Note: the PDK is modified. The flow below ran on IHP SG13G2 with a modified .lib file, in which the cells' delays, pin capacitances and power were randomly rescaled. The results are therefore not those of the original IHP SG13G2. The other PDK files (.lef, .gds, wire RC) are unchanged.

**src/rtl/veerwolf_gpio_pack_if.sv**
```systemverilog
// veerwolf_gpio_pack_if -- single-cycle register port between the bus adapter
// (master) and the GPIO controller (slave).
//   i_wr_en  write strobe
//   i_addr   register address, shared by read and write
//   i_wdata  write data
//   i_rd_en  read strobe
//   o_rdata  read data, valid the cycle after i_rd_en
interface veerwolf_gpio_pack_if;
    logic        i_wr_en;
    logic [1:0]  i_addr;
    logic [31:0] i_wdata;
    logic        i_rd_en;
    logic [31:0] o_rdata;

    modport master (output i_wr_en, i_addr, i_wdata, i_rd_en, input o_rdata);
    modport slave  (input i_wr_en, i_addr, i_wdata, i_rd_en, output o_rdata);
endinterface

```
**src/rtl/veerwolf_gpio_pack.sv**
```systemverilog
// veerwolf_gpio_pack -- switch/LED controller for Wolf Pack style boards.
// Synchronises and debounces switches, flags debounced changes as pulses and
// sticky status, drives LEDs from a register with per-LED blink.
// Optional edge interrupt enabled by defining VEERWOLF_GPIO_IRQ_EN.
// Ports:
//   clk, rstn   clock, asynchronous active-low reset
//   i_sw        raw switch pins (asynchronous)
//   o_sw_db     debounced switch state
//   o_sw_edge   one-cycle pulse per accepted change
//   o_led       LED drive
//   o_irq       level interrupt (0 unless VEERWOLF_GPIO_IRQ_EN)
//   bus         register port: 0 LED value, 1 blink mask, 2 switch state,
//               3 edge status (write-1-to-clear)
module veerwolf_gpio_pack #(
    parameter int unsigned NUM_SW      = 16,
    parameter int unsigned NUM_LED     = 16,
    parameter int unsigned DEB_CYCLES  = 1000,
    parameter int unsigned BLINK_DIV_W = 24
) (
    input  logic                clk,
    input  logic                rstn,
    input  logic [NUM_SW-1:0]   i_sw,
    output logic [NUM_SW-1:0]   o_sw_db,
    output logic [NUM_SW-1:0]   o_sw_edge,
    output logic [NUM_LED-1:0]  o_led,
    output logic                o_irq,
    veerwolf_gpio_pack_if.slave bus
);
    localparam int unsigned     CntW   = $clog2(DEB_CYCLES);
    localparam logic [CntW-1:0] CntMax = CntW'(DEB_CYCLES - 1);

    logic [NUM_SW-1:0]            sync1_q, sync2_q;
    logic [NUM_SW-1:0]            stable_q, stable_d;
    logic [NUM_SW-1:0][CntW-1:0]  cnt_q, cnt_d;
    logic [NUM_SW-1:0]            edge_q, edge_d;
    logic [NUM_SW-1:0]            status_q, status_d;
    logic [NUM_LED-1:0]           led_val_q, led_val_d;
    logic [NUM_LED-1:0]           blink_q, blink_d;
    logic [NUM_LED-1:0]           led_q, led_d;
    logic [BLINK_DIV_W-1:0]       div_q, div_d;
    logic [31:0]                  rdata_q, rd_val;
    logic                         wr0, wr1, wr3, w1c_en;

    assign wr0 = bus.i_wr_en && (bus.i_addr == 2'd0);
    assign wr1 = bus.i_wr_en && (bus.i_addr == 2'd1);
    assign wr3 = bus.i_wr_en && (bus.i_addr == 2'd3);

`ifdef VEERWOLF_GPIO_IRQ_EN
    logic [NUM_SW-1:0] irq_en_q, irq_en_d;
    logic              irq_q;

    // With wide LED banks the enable mask moves to address 3, selected by bit 31.
    assign w1c_en = wr3 && !((NUM_LED > 16) && bus.i_wdata[31]);

    always_comb begin
        irq_en_d = irq_en_q;
        if (NUM_LED <= 16) begin
            if (wr1) irq_en_d = NUM_SW'(bus.i_wdata[31:16]);
        end else if (wr3 && bus.i_wdata[31]) begin
            irq_en_d = bus.i_wdata[NUM_SW-1:0];
        end
    end

    always_ff @(posedge clk or negedge rstn) begin
        if (!rstn) begin
            irq_en_q <= '0;
            irq_q    <= 1'b0;
        end else begin
            irq_en_q <= irq_en_d;
            irq_q    <= |(status_q & irq_en_q);
        end
    end

    assign o_irq = irq_q;
`else
    assign w1c_en = wr3;
    assign o_irq  = 1'b0;
`endif

    // Debounce: count while sync differs from stable; any return to stable restarts.
    always_comb begin
        stable_d = stable_q;
        edge_d   = '0;
        for (int i = 0; i < int'(NUM_SW); i++) begin
            cnt_d[i] = '0;
            if (sync2_q[i] != stable_q[i]) begin
                if (cnt_q[i] == CntMax) begin
                    stable_d[i] = sync2_q[i];
                    edge_d[i]   = 1'b1;
                end else begin
                    cnt_d[i] = cnt_q[i] + CntW'(1);
                end
            end
        end
    end

    // A new edge wins over a same-cycle clear of the same bit.
    always_comb begin
        status_d = status_q;
        if (w1c_en) status_d = status_d & ~bus.i_wdata[NUM_SW-1:0];
        status_d = status_d | edge_d;
    end

    // LED output tracks next-state registers so a write shows one cycle later.
    always_comb begin
        led_val_d = wr0 ? bus.i_wdata[NUM_LED-1:0] : led_val_q;
        blink_d   = wr1 ? bus.i_wdata[NUM_LED-1:0] : blink_q;
        div_d     = div_q + BLINK_DIV_W'(1);
        led_d     = led_val_d & (~blink_d | {NUM_LED{div_d[BLINK_DIV_W-1]}});
    end

    // Reads see pre-write register contents.
    always_comb begin
        rd_val = '0;
        unique case (bus.i_addr)
            2'd0: rd_val = 32'(led_val_q);
            2'd1: begin
                rd_val = 32'(blink_q);
`ifdef VEERWOLF_GPIO_IRQ_EN
                if (NUM_LED <= 16) rd_val[31:16] = 16'(irq_en_q);
`endif
            end
            2'd2: rd_val = 32'(stable_q);
            2'd3: rd_val = 32'(status_q);
            default: rd_val = '0;
        endcase
    end

    always_ff @(posedge clk or negedge rstn) begin
        if (!rstn) begin
            sync1_q   <= '0;
            sync2_q   <= '0;
            stable_q  <= '0;
            cnt_q     <= '0;
            edge_q    <= '0;
            status_q  <= '0;
            led_val_q <= '0;
            blink_q   <= '0;
            led_q     <= '0;
            div_q     <= '0;
            rdata_q   <= '0;
        end else begin
            sync1_q   <= i_sw;
            sync2_q   <= sync1_q;
            stable_q  <= stable_d;
            cnt_q     <= cnt_d;
            edge_q    <= edge_d;
            status_q  <= status_d;
            led_val_q <= led_val_d;
            blink_q   <= blink_d;
            led_q     <= led_d;
            div_q     <= div_d;
            if (bus.i_rd_en) rdata_q <= rd_val;
        end
    end

    assign o_sw_db     = stable_q;
    assign o_sw_edge   = edge_q;
    assign o_led       = led_q;
    assign bus.o_rdata = rdata_q;
endmodule

```
**src/flat_wrapper.sv**
```systemverilog
// flat-port wrapper written by rule: the top's interface ports become plain ports
module veerwolf_gpio_pack_flat 
#(
    parameter int unsigned NUM_SW      = 16,
    parameter int unsigned NUM_LED     = 16,
    parameter int unsigned DEB_CYCLES  = 1000,
    parameter int unsigned BLINK_DIV_W = 24
)
  (clk, rstn, i_sw, o_sw_db, o_sw_edge, o_led, o_irq, bus_i_wr_en, bus_i_addr, bus_i_wdata, bus_i_rd_en, bus_o_rdata);
  veerwolf_gpio_pack_if bus_i ();
  input  logic clk;
  input  logic rstn;
  input  logic [NUM_SW-1:0] i_sw;
  output logic [NUM_SW-1:0] o_sw_db;
  output logic [NUM_SW-1:0] o_sw_edge;
  output logic [NUM_LED-1:0] o_led;
  output logic o_irq;
  input wire logic [$bits(bus_i.i_wr_en)-1:0] bus_i_wr_en;
  input wire logic [$bits(bus_i.i_addr)-1:0] bus_i_addr;
  input wire logic [$bits(bus_i.i_wdata)-1:0] bus_i_wdata;
  input wire logic [$bits(bus_i.i_rd_en)-1:0] bus_i_rd_en;
  output wire logic [$bits(bus_i.o_rdata)-1:0] bus_o_rdata;
  assign bus_i.i_wr_en = bus_i_wr_en;
  assign bus_i.i_addr = bus_i_addr;
  assign bus_i.i_wdata = bus_i_wdata;
  assign bus_i.i_rd_en = bus_i_rd_en;
  assign bus_o_rdata = bus_i.o_rdata;
  veerwolf_gpio_pack #(.NUM_SW(NUM_SW), .NUM_LED(NUM_LED), .DEB_CYCLES(DEB_CYCLES), .BLINK_DIV_W(BLINK_DIV_W)) u_core (.clk(clk), .rstn(rstn), .i_sw(i_sw), .o_sw_db(o_sw_db), .o_sw_edge(o_sw_edge), .o_led(o_led), .o_irq(o_irq), .bus(bus_i));
endmodule
```
**config.mk**
```make
export PLATFORM = ihp-sg13g2
export DESIGN_NAME = veerwolf_gpio_pack_flat
export DESIGN_NICKNAME = d
export VERILOG_FILES = /design/src/rtl/veerwolf_gpio_pack_if.sv /design/src/rtl/veerwolf_gpio_pack.sv /design/src/flat_wrapper.sv
export SDC_FILE = /design/constraint.sdc
export NUM_CORES = 1
export LEC_CHECK = 0
export BUFFER_PORTS_ARGS = -buffer_cell sg13g2_buf_4
export CORE_ASPECT_RATIO = 0.5
export CORE_UTILIZATION = 40
export CTS_CLUSTER_SIZE = 4
export DETAILED_ROUTE_END_ITERATION = 8
export HOLD_SLACK_MARGIN = 0.06
export LIB_FILES = /design/modified/sg13g2_stdcell_typ_1p20V_25C.lib
export PLACE_DENSITY = 0.71
export SLEW_MARGIN = 20
export SYNTH_ARGS = -nofsm -noshare
export SYNTH_HDL_FRONTEND = slang
export SYNTH_SLANG_ARGS = --single-unit
```
**constraint.sdc**
```tcl
create_clock -name clk -period 1.34 [get_ports clk]
set_input_delay 0.067 -clock clk [delete_from_list [all_inputs] [get_ports clk]]
set_output_delay 0.067 -clock clk [all_outputs]
set_load 0.01 [all_outputs]
```
**ihp-sg13g2_excerpts/config.mk**
```make
# From ihp-sg13g2/config.mk (excerpt)
# The design's config.mk overrides what is set with ?=.
export DONT_USE_CELLS += \
sg13g2_lgcp_1 \
sg13g2_sighold \
sg13g2_slgcp_1 \
sg13g2_dfrbp_2
export IO_PLACER_V ?= Metal2
export IO_PLACER_H ?= Metal3
export CORE_MARGIN ?= 17.5
export PLACE_DENSITY ?= 0.65
export MIN_ROUTING_LAYER    ?= Metal2
export MAX_ROUTING_LAYER    ?= Metal5
```
**ihp-sg13g2_excerpts/tech.lef**
```lef
# From ihp-sg13g2/lef/sg13g2_tech.lef (excerpt)
LAYER Metal2
  TYPE ROUTING ;
  DIRECTION VERTICAL ;
  PITCH 0.48 ;
  WIDTH 0.20 ;
END Metal2
LAYER Metal3
  TYPE ROUTING ;
  DIRECTION HORIZONTAL ;
  PITCH 0.42 ;
  WIDTH 0.20 ;
END Metal3
LAYER Metal4
  TYPE ROUTING ;
  DIRECTION VERTICAL ;
  PITCH 0.48 ;
  WIDTH 0.20 ;
END Metal4
LAYER Metal5
  TYPE ROUTING ;
  DIRECTION HORIZONTAL ;
  PITCH 0.42 ;
  WIDTH 0.20 ;
END Metal5
# From ihp-sg13g2/lef/sg13g2_stdcell.lef (excerpt)
SITE CoreSite
  CLASS CORE ;
  SIZE 0.48 BY 3.78 ;
END CoreSite
```
**ihp-sg13g2_excerpts/setRC.tcl**
```tcl
# From ihp-sg13g2/setRC.tcl (excerpt)
# Resistance in kohm and capacitance in pF, per um of wire. Final timing uses extracted values instead.
set_layer_rc -layer Metal2 -resistance 2.53519E-03 -capacitance 1.69121E-04
set_layer_rc -layer Metal3 -resistance 1.54329E-03 -capacitance 1.82832E-04
set_layer_rc -layer Metal4 -resistance 6.31424E-04 -capacitance 1.66454E-04
set_layer_rc -layer Metal5 -resistance 6.84051E-04 -capacitance 8.57431E-05
set_wire_rc -signal -resistance 2.07259E-03 -capacitance 1.73072E-04
set_wire_rc -clock -resistance 2.48603E-03 -capacitance 1.44812E-04
```
**ihp-sg13g2_excerpts/modified/cells.lib**
```liberty
/* modified .lib (not the original values) */
/* Excerpt of the modified library that the flow read. Cells: for some kinds of gate, the type with
   the most total area after synthesis. Some cells of the worst setup path after layout are
   included. Delay tables are given for some arcs of that path, cut to the rows and columns near its
   slews and loads. Of an arc's conditions, only those that set its delay on the path are kept. The
   other tables are samples, cut to their first index points. Everything else is left out. */
/* /design/modified/sg13g2_stdcell_typ_1p20V_25C.lib (modified) */
library (sg13g2_stdcell_typ_1p20V_25C) {
  delay_model : table_lookup;
  capacitive_load_unit (1,pf);
  leakage_power_unit : "1pW";
  time_unit : "1ns";
  voltage_unit : "1V";
  input_threshold_pct_fall : 50;
  input_threshold_pct_rise : 50;
  nom_voltage : 1.2;
  output_threshold_pct_fall : 50;
  output_threshold_pct_rise : 50;
  slew_lower_threshold_pct_fall : 20;
  slew_lower_threshold_pct_rise : 20;
  slew_upper_threshold_pct_fall : 80;
  slew_upper_threshold_pct_rise : 80;
  power_lut_template (POWER_7x7ds1) {
    variable_1 : input_transition_time;
    variable_2 : total_output_net_capacitance;
  }
  lu_table_template (TIMING_DELAY_7x7ds1) {
    variable_1 : input_net_transition;
    variable_2 : total_output_net_capacitance;
  }
  power_lut_template (passive_POWER_7x1ds1) {
    variable_1 : input_transition_time;
  }
  cell (sg13g2_a221oi_1) {
    area : 14.5152;
    cell_leakage_power : 134.178;
    pin (Y) {
      direction : "output";
      function : "!((A1*A2)+(B1*B2)+C1)";
      max_capacitance : 0.3;
      timing () {
        related_pin : "A1";
        timing_sense : negative_unate;
        timing_type : combinational;
        when : "(A2 * !B1 * !B2 * !C1)";
        cell_fall (TIMING_DELAY_7x7ds1) {
          index_1 ("0.174, 0.3294");
          index_2 ("0.001, 0.0234, 0.039");
          values ( \
            "0.137414, 0.285386, 0.369276", \
            "0.181196, 0.362263, 0.458186" \
          );
        }
      }
      timing () {
        related_pin : "C1";
        timing_sense : negative_unate;
        timing_type : combinational;
        when : "(!A1 * !A2 * B1 * !B2)";
        cell_rise (TIMING_DELAY_7x7ds1) {
          index_1 ("0.0186, 0.0966, 0.174, 0.3294");
          index_2 ("0.001, 0.0234, 0.039");
          values ( \
            "0.0748275, 0.280299, 0.420287", \
            "0.109757, 0.320021, 0.460623", \
            "0.134429, 0.359464, 0.499922", \
            "0.168754, 0.435109, 0.582366" \
          );
        }
      }
    }
    pin (A1) {
      direction : "input";
      capacitance : 0.00433116;
    }
    pin (A2) {
      direction : "input";
      capacitance : 0.00438361;
    }
    pin (B1) {
      direction : "input";
      capacitance : 0.00426981;
    }
    pin (B2) {
      direction : "input";
      capacitance : 0.00441006;
    }
    pin (C1) {
      direction : "input";
      capacitance : 0.00416961;
    }
  }
  cell (sg13g2_and4_1) {
    area : 14.5152;
    cell_leakage_power : 124.565;
    pin (X) {
      direction : "output";
      function : "(A*B*C*D)";
      max_capacitance : 0.3;
      timing () {
        related_pin : "B";
        timing_sense : positive_unate;
        timing_type : combinational;
        cell_rise (TIMING_DELAY_7x7ds1) {
          index_1 ("0.0186, 0.0966");
          index_2 ("0.0234, 0.039");
          values ( \
            "0.198149, 0.240417", \
            "0.226112, 0.268824" \
          );
        }
      }
      timing () {
        related_pin : "C";
        timing_sense : positive_unate;
        timing_type : combinational;
        cell_rise (TIMING_DELAY_7x7ds1) {
          index_1 ("0.0186, 0.0966, 0.174");
          index_2 ("0.001, 0.0234");
          values ( \
            "0.127536, 0.205758", \
            "0.154146, 0.23264", \
            "0.174427, 0.254" \
          );
        }
      }
    }
    pin (A) {
      direction : "input";
      capacitance : 0.0030807;
    }
    pin (B) {
      direction : "input";
      capacitance : 0.00324453;
    }
    pin (C) {
      direction : "input";
      capacitance : 0.00323855;
    }
    pin (D) {
      direction : "input";
      capacitance : 0.00324889;
    }
  }
  cell (sg13g2_buf_1) {
    area : 7.2576;
    cell_leakage_power : 142.309;
    pin (X) {
      direction : "output";
      function : "A";
      max_capacitance : 0.3;
      timing () {
        related_pin : "A";
        timing_sense : positive_unate;
        timing_type : combinational;
        cell_rise (TIMING_DELAY_7x7ds1) {
          index_1 ("0.0186, 0.0966");
          index_2 ("0.039, 0.0648");
          values ( \
            "0.119168, 0.173114", \
            "0.144656, 0.198517" \
          );
        }
      }
    }
    pin (A) {
      direction : "input";
      capacitance : 0.00239919;
    }
  }
  cell (sg13g2_dfrbpq_1) {
    area : 48.9888;
    cell_leakage_power : 587.093;
    pin (Q) {
      direction : "output";
      function : "IQ";
      max_capacitance : 0.3;
      timing () {
        related_pin : "CLK";
        timing_sense : non_unate;
        timing_type : rising_edge;
        cell_rise (TIMING_DELAY_7x7ds1) {
          index_1 ("0.0186, 0.0966");
          index_2 ("0.0234, 0.039, 0.0648");
          values ( \
            "0.141796, 0.169518, 0.215515", \
            "0.166209, 0.194006, 0.239773" \
          );
        }
      }
    }
    pin (CLK) {
      direction : "input";
      capacitance : 0.00321283;
      internal_power () {
        rise_power (passive_POWER_7x1ds1) {
          index_1 ("0.0186, 0.0966, 0.174");
          values ( \
            "0.0108259, 0.0104473, 0.0104732" \
          );
        }
      }
    }
    pin (D) {
      direction : "input";
      capacitance : 0.00164676;
    }
    pin (RESET_B) {
      direction : "input";
      capacitance : 0.00590053;
    }
    ff (IQ,IQN) {
      clear : "RESET_B'";
      clocked_on : "CLK";
      next_state : "D";
    }
  }
  cell (sg13g2_inv_1) {
    area : 5.4432;
    cell_leakage_power : 41.5821;
    pin (Y) {
      direction : "output";
      function : "!(A)";
      max_capacitance : 0.3;
      timing () {
        related_pin : "A";
        timing_sense : negative_unate;
        timing_type : combinational;
        cell_rise (TIMING_DELAY_7x7ds1) {
          index_1 ("0.0186, 0.0966");
          index_2 ("0.001, 0.0234");
          values ( \
            "0.0168631, 0.0696155", \
            "0.0326634, 0.104451" \
          );
        }
      }
    }
    pin (A) {
      direction : "input";
      capacitance : 0.00275275;
    }
  }
  cell (sg13g2_mux2_1) {
    area : 18.144;
    cell_leakage_power : 184.754;
    pin (X) {
      direction : "output";
      function : "(!S*A0)+(S*A1)";
      max_capacitance : 0.3;
      timing () {
        related_pin : "A0";
        timing_sense : positive_unate;
        timing_type : combinational;
        cell_rise (TIMING_DELAY_7x7ds1) {
          index_1 ("0.0186, 0.0966");
          index_2 ("0.001, 0.0234");
          values ( \
            "0.0637652, 0.120764", \
            "0.0924288, 0.149696" \
          );
        }
      }
    }
    pin (A0) {
      direction : "input";
      capacitance : 0.00291958;
    }
    pin (A1) {
      direction : "input";
      capacitance : 0.00302884;
    }
    pin (S) {
      direction : "input";
      capacitance : 0.00530283;
    }
  }
  cell (sg13g2_nand2_1) {
    area : 7.2576;
    cell_leakage_power : 107.244;
    pin (Y) {
      direction : "output";
      function : "!(A*B)";
      max_capacitance : 0.3;
      timing () {
        related_pin : "A";
        timing_sense : negative_unate;
        timing_type : combinational;
        cell_rise (TIMING_DELAY_7x7ds1) {
          index_1 ("0.0186, 0.0966, 0.174");
          index_2 ("0.001, 0.0234, 0.039");
          values ( \
            "0.0265801, 0.101627, 0.152212", \
            "0.0511356, 0.15153, 0.20392", \
            "0.0633898, 0.19107, 0.249718" \
          );
        }
      }
    }
    pin (A) {
      direction : "input";
      capacitance : 0.00337654;
    }
    pin (B) {
      direction : "input";
      capacitance : 0.0034844;
    }
  }
  cell (sg13g2_nor2_1) {
    area : 7.2576;
    cell_leakage_power : 63.0219;
    pin (Y) {
      direction : "output";
      function : "!(A+B)";
      max_capacitance : 0.3;
      timing () {
        related_pin : "A";
        timing_sense : negative_unate;
        timing_type : combinational;
        cell_rise (TIMING_DELAY_7x7ds1) {
          index_1 ("0.0186, 0.0966, 0.174");
          index_2 ("0.001, 0.0234");
          values ( \
            "0.0444648, 0.183292", \
            "0.0695472, 0.216282", \
            "0.0831761, 0.245068" \
          );
        }
      }
      internal_power () {
        related_pin : "B";
        rise_power (POWER_7x7ds1) {
          index_1 ("0.0186, 0.0966");
          index_2 ("0.001, 0.0234");
          values ( \
            "0.00270526, 0.00321125", \
            "0.00260423, 0.00290449" \
          );
        }
      }
    }
    pin (A) {
      direction : "input";
      capacitance : 0.00380085;
    }
    pin (B) {
      direction : "input";
      capacitance : 0.00364882;
    }
  }
  cell (sg13g2_or2_1) {
    area : 9.072;
    cell_leakage_power : 113.746;
    pin (X) {
      direction : "output";
      function : "(A+B)";
      max_capacitance : 0.3;
      timing () {
        related_pin : "A";
        timing_sense : positive_unate;
        timing_type : combinational;
        cell_rise (TIMING_DELAY_7x7ds1) {
          index_1 ("0.0186, 0.0966, 0.174");
          index_2 ("0.001, 0.0234");
          values ( \
            "0.0434024, 0.0942026", \
            "0.0720184, 0.123222", \
            "0.0904727, 0.142345" \
          );
        }
      }
    }
    pin (A) {
      direction : "input";
      capacitance : 0.0033575;
    }
    pin (B) {
      direction : "input";
      capacitance : 0.00312408;
    }
  }
  cell (sg13g2_tielo) {
    area : 7.2576;
    cell_leakage_power : 75.7809;
    pin (L_LO) {
      direction : "output";
      function : "0";
    }
  }
  cell (sg13g2_xor2_1) {
    area : 14.5152;
    cell_leakage_power : 170.032;
    pin (X) {
      direction : "output";
      function : "(A^B)";
      max_capacitance : 0.3;
      timing () {
        related_pin : "A";
        timing_sense : non_unate;
        timing_type : combinational;
        cell_rise (TIMING_DELAY_7x7ds1) {
          index_1 ("0.0186, 0.0966, 0.174");
          index_2 ("0.001, 0.0234");
          values ( \
            "0.0634243, 0.20592", \
            "0.0943268, 0.241668", \
            "0.113238, 0.27176" \
          );
        }
      }
      internal_power () {
        related_pin : "B";
        rise_power (POWER_7x7ds1) {
          index_1 ("0.0186, 0.0966, 0.174");
          index_2 ("0.001, 0.0234");
          values ( \
            "0.00964801, 0.00907952", \
            "0.00870185, 0.00862647", \
            "0.00849052, 0.00851928" \
          );
        }
      }
    }
    pin (A) {
      direction : "input";
      capacitance : 0.00614744;
    }
    pin (B) {
      direction : "input";
      capacitance : 0.0054951;
    }
  }
}
```
(results with the modified .lib)
==> Word-level counts from Yosys, hierarchy flattened <==
Index checks and enable logic that the tools add are counted.
{ "word_totals": {"output_inout_bits": 81, "register_bits": 344} }
{ "classes": {"reduce_logical": 20, "add_sub_neg": 17, "n_eq_ne": 35, "muxes": 68, "bitwise": 6} }
{ "ops": {"columns": ["cell", "n"], "rows": [
  ["$mux W10", 32],
  ["$add A10 B1 Y10 const B", 16],
  ["$eq A10 B10 Y1 const B", 16],
  ["$pmux W32 S4", 1],
  ["$mux W16", 3],
  ["$and A16 B16 Y16", 2],
  ["$mux W1", 32],
  ["$not A16 Y16", 2],
  ["$or A16 B16 Y16", 2],
  ["$reduce_and A2 Y1", 16],
  ["$add A24 B1 Y24 const B", 1],
  ["$ne A1 B1 Y1", 16],
  ["$eq A2 B2 Y1 const B", 2],
  ["$logic_and A1 B1 Y1", 3],
  ["$eq A2 B1 Y1 const B", 1],
  ["$logic_not A2 Y1", 1]
]} }

==> Depth between registers and ports, before layout <==
{ "depth": {"ltp_word": 6, "mapped_depth": 8} }

==> Worst setup path after synthesis <==
Ideal clock, no wire load.
{ "synth_timing": {"path_type": "register to register", "start": "reg u_core.div_q[9]", "end": "reg u_core.div_q[23]", "setup_time_ns": 0.082, "arrival_ns": 1.112, "period_less_slack_ns": 1.194, "required_time_ns": 1.258, "slack_ns": 0.146, "path_stages_with_launch": 7, "path_cell_list": "dfrbpq_1 nand3_1 nor4_2 and2_1 buf_8 buf_8 xor2_1"} }
{ "synth_via": {"elab_chain_len": 1} }
{ "synth_rtl": {"columns": ["element", "line_no", "text"], "rows": [
  ["start: declaration", "veerwolf_gpio_pack.sv:40", "logic [BLINK_DIV_W-1:0] div_q, div_d;"],
  ["start signal: assignment", "veerwolf_gpio_pack.sv:152", "div_q <= div_d;"],
  ["$add A24 B1 Y24", "veerwolf_gpio_pack.sv:108", "div_d = div_q + BLINK_DIV_W'(1);"],
  ["named net u_core.div_d[23]", "veerwolf_gpio_pack.sv:40", null]
]} }
The timed path passes the listed nets, and every way through them passes these cells.
A chain may end at the register's enable or synchronous reset.

==> Worst setup path after layout <==
{ "layout_timing": {"start": "reg u_core.div_q[0]", "end": "reg u_core.led_q[2] (netlist: u_core.o_led[2])"} }
{ "layout_via": {"elab_chain_len": 3} }
{ "layout_rtl": {"columns": ["element", "line_no", "text"], "rows": [
  ["$add A24 B1 Y24", "veerwolf_gpio_pack.sv:108", null],
  ["$or A16 B16 Y16", "veerwolf_gpio_pack.sv:109", "led_d = led_val_d & (~blink_d | {NUM_LED{div_d[BLINK_DIV_W-1]}});"],
  ["$and A16 B16 Y16", "veerwolf_gpio_pack.sv:109", null],
  ["named net u_core.led_d[2]", "veerwolf_gpio_pack.sv:39", "logic [NUM_LED-1:0] led_q, led_d;"],
  ["end signal: assignment", "veerwolf_gpio_pack.sv:151", "led_q <= led_d;"],
  ["end: declaration", "veerwolf_gpio_pack.sv:39", null]
]} }
The timed path passes the listed nets, and every way through them passes these cells.

==> Cells and area after synthesis, for the excerpt's cell types <==
{ "synth_cells_by_type": {"columns": ["cell", "n", "total_area_um2"], "rows": [
  ["dfrbpq_1", 328, 16068.3],
  ["xor2_1", 116, 1683.8],
  ["nor2_1", 177, 1284.6],
  ["nand2_1", 121, 878.2],
  ["mux2_1", 48, 870.9],
  ["buf_1", 85, 616.9],
  ["and4_1", 35, 508.0],
  ["a221oi_1", 32, 464.5],
  ["or2_1", 26, 235.9],
  ["inv_1", 30, 163.3],
  ["tielo", 1, 7.3],
  ["types not in the excerpt (16)", 293, 3725.0],
  ["total", 1292, 26506.6]
]} }

==> Cell delays on the worst setup path of the routed design <==
Extracted parasitics: loads include the wires, and delays are computed at the effective capacitance, not at the whole load.
{ "layout_path_start": {"path_type": "register to register", "launch_clk_at_ns": 0.2280} }
{ "layout_arcs": {"columns": ["cell", "pins", "edges", "wire_delay_in_ns", "input_slew_ns", "output_load_pF", "arc_delay_ns"], "rows": [
  ["dfrbpq_1", "CLK -> Q", "rise -> rise", 0.0000, 0.0150, 0.0243, 0.1422],
  ["and4_1", "B -> X", "rise -> rise", 0.0001, 0.0670, 0.0383, 0.2559],
  ["and4_1", "C -> X", "rise -> rise", 0.0006, 0.1600, 0.0130, 0.2132],
  ["buf_1", "A -> X", "rise -> rise", 0.0001, 0.0718, 0.0580, 0.1756],
  ["a221oi_1", "A1 -> Y", "rise -> fall", 0.0009, 0.1802, 0.0076, 0.1829],
  ["a221oi_1", "C1 -> Y", "fall -> rise", 0.0001, 0.1414, 0.0035, 0.1487]
]} }
{ "layout_capture": {"arrival_ns": 1.3484, "required_time_ns": 1.4707, "slack_ns": 0.1224} }

(results with the modified .lib)
==> impl_metrics.tcl <==
set metrics [dict create \
    outcome "finished with violations" \
    violations "fanout limit" \
    start_util_pct 41.1 \
    grt_pass1_wl_mm 69.2 \
    cts-buffers-inserted 99 \
    layout.nets 1625 \
    clk_pin_slew_ns 0.02 \
    min_from "bus_i_addr[1]" \
    fin_crit_ns 1.22 \
    power.total_mw 30.9 \
    syn_avg_cell_area_um2 20.5 \
    finalWorstSetupSlack_ns 0.122 \
    place_hpwl_mm 29.9 \
    fp.dieW_um 399 \
    drc 0 \
    yosysSeqAreaShare_pct 60.6 \
    dr.pass1.iters 5 \
    fmax_mhz 821 \
    clk_latency_ns 0.23 \
    antenna_left 0 \
    overflow 0 \
    cp.arrival_ns 1.35 \
    slew-limit-headroom_pct 84.5 \
    period_share_pct 90.9 \
    vias_per_cell 6.15 \
    vias 9741 \
    core_area_um2 64600 \
    rsz0062_at_grt "false" \
    pre_cts_ws_ns 0.157 \
    finalHoldViolCount 0 \
    num_rows 47 \
    worst_pin_slew_ns 0.389 \
    ir_worst_vdd_uv 9660 \
    setup_viol 0 \
    power.density_nw_per_um2 909 \
    port_buffers 101 \
    p_leak_nw 2860 \
    drive_gt1_share_pct 14.3 \
    cp-end-kind "flip-flop" \
    yosysWarningCount 1 \
    r2r-start "u_core.div_q[0]$_DFF_PN0_" \
    crit_path_start "u_core.div_q[0]$_DFF_PN0_" \
    cts_setup_buffers 0 \
    start_kind "flip-flop" \
    cp_max_fo 8 \
    slew_viol_final 0 \
    grt_max_degree 17 \
    taps 0 \
    dieArea_um2 86600 \
    ios 135 \
    netlist_instances 1292 \
    layout_common_cells "328 x dfrbpq_1, 177 x nor2_1, 121 x nand2_1" \
    syn_area_um2 26500 \
    cts_sinks 328 \
    setup_tns_ns 0 \
    critical_path_class "reg -> reg" \
    routed_wirelength_mm 42.8 \
    antenna_found_initial 0 \
    cts_tree "built" \
    grt_pass1_vias 10279 \
    cts_buffer_depth 3 \
    die_h_um 217 \
    htree_levels 4 \
    final_common_cell "dfrbpq_1" \
    max-cap-violations 0 \
    grt_use_total_pct 6.50 \
    fin_worst_skew_ns 0.00560 \
    cts_root_buf "buf_16" \
    dr.first_iter.drc_count 431 \
    area_delta_synth_final_pct 28.1 \
    synth_cell_type_count 27 \
    cp.required_ns 1.47 \
    wire_per_inst_um 27.0 \
    routabilityCongestion 0.449 \
    antenna_cells 0 \
    ys_ff_latch 328 \
    hold_path.class "in -> reg" \
    fanout_violations 1 \
]
[sequential cells by signal (all words and copies together), names as in the netlist]
signal              cells
u_core.cnt_q          160
u_core.bus.o_rdata     16
u_core.blink_q         16
u_core.status_q        16
u_core.sync2_q         16
u_core.led_val_q       16
u_core.o_sw_db         16
u_core.sync1_q         16
u_core.o_sw_edge       16
u_core.div_q           24
u_core.o_led           16
[where the power goes]
group / total, mW / internal, mW / switching, mW
Sequential: 13.8 / 13.5 / 0.232
Clock: 15.9 / 11.5 / 4.40
Combinational: 1.19 / 0.612 / 0.581
Total: 30.9 / 25.6 / 5.22
[critical path: stages, from the launching register on]
cell	delay, ns
dfrbpq_1	0.14
and4_1	0.26
and4_1	0.21
buf_1	0.18
a221oi_1	0.18
a221oi_1	0.15
[through the flow]
| stage | area (um2) | hold slack [ns] | utilization, % | instances |
|---|---|---|---|---|
| after floorplan | 26600 | 0.0876 | - | 1308 |
| after global placement | 28300 | 0.117 | 43.8 | 1437 |
| after detailed placement | 28300 | 0.117 | 43.8 | 1437 |
| after CTS | 33900 | 0.0646 | 52.6 | 1583 |
| after global routing | 33900 | 0.0715 | 52.6 | 1583 |
| final | 33900 | 0.0963 | 52.6 | 1583 |
[synthesized netlist by cell type (all sizes together)]
library cell / instances / area, um2
dfrbpq: 328 / 16100
nor2: 177 / 1280
nand2: 121 / 878
xor2: 116 / 1680
buf: 89 / 697
nand3: 67 / 608
xnor2: 67 / 973
mux2: 48 / 871
and4: 35 / 508
nand4: 35 / 381
and2: 34 / 308
a221oi: 32 / 464
inv: 30 / 163
or2: 27 / 247
a21o: 16 / 203
mux4: 16 / 610
nor4: 15 / 174
nand2b: 12 / 109
nor2b: 9 / 81.6
and3: 8 / 102
nor3: 8 / 72.6
nand3b: 1 / 12.7
tielo: 1 / 7.26
[worst paths after layout]
path | slack [ns] | to | cells past startpoint
worst min register to register | 0.12 | u_core.sync2_q[7]$_DFF_PN0_ | 0
max in group asynchronous | 0.85 | u_core.cnt_q[3]$_DFF_PN0_ | 4
worst min-delay path | 0.1 | u_core.bus.o_rdata[2]$_DFFE_PN0P_ | 3
worst max-delay path | 0.12 | u_core.o_led[2]$_DFF_PN0_ | 5
worst max register to register | 0.12 | u_core.o_led[2]$_DFF_PN0_ | 5
min in group asynchronous | 0.12 | u_core.led_val_q[11]$_DFF_PN0_ | 2
[cell families (layout without fill, tap and decap cells)]
group / count (synthesis) / in the layout / synth area share (%)
xor gates and xnor gates: 183 / 183 / 10.0
other: 1 / 17 / 0.0274
muxes: 64 / 64 / 5.59
and+or+nand+nor: 549 / 549 / 18.0
DFF: 328 / 328 / 60.6
AOI/OAI and AO/OA: 48 / 48 / 2.52
buffers and inverters: 119 / 394 / 3.24
[routing by layer]
metal / wire length (um) / share of wire [%] / track usage (%)
Metal4: 553 / 1.3 / 0.0389
Metal2: 25500 / 60 / 17.2
Metal3: 16700 / 39 / 9.52
Metal5: 0 / 0 / 0
[layout make-up]
class                           instances  area, um2
Clock buffer                          113       5130
Fill cell                            3209      30600
Inverter                               30        163
Multi-Input combinational cell        844       9570
Sequential cell                       328      16100
Tie cell                               17        123
Timing Repair Buffer                  251       2890
[what timing repair did]
item                      in CTS  in global routing
hold endpoints to repair      74                  0
resized for setup              0                  0
hold buffers                  33                  0
No activity file was read; power rests on OpenSTA's default activity.
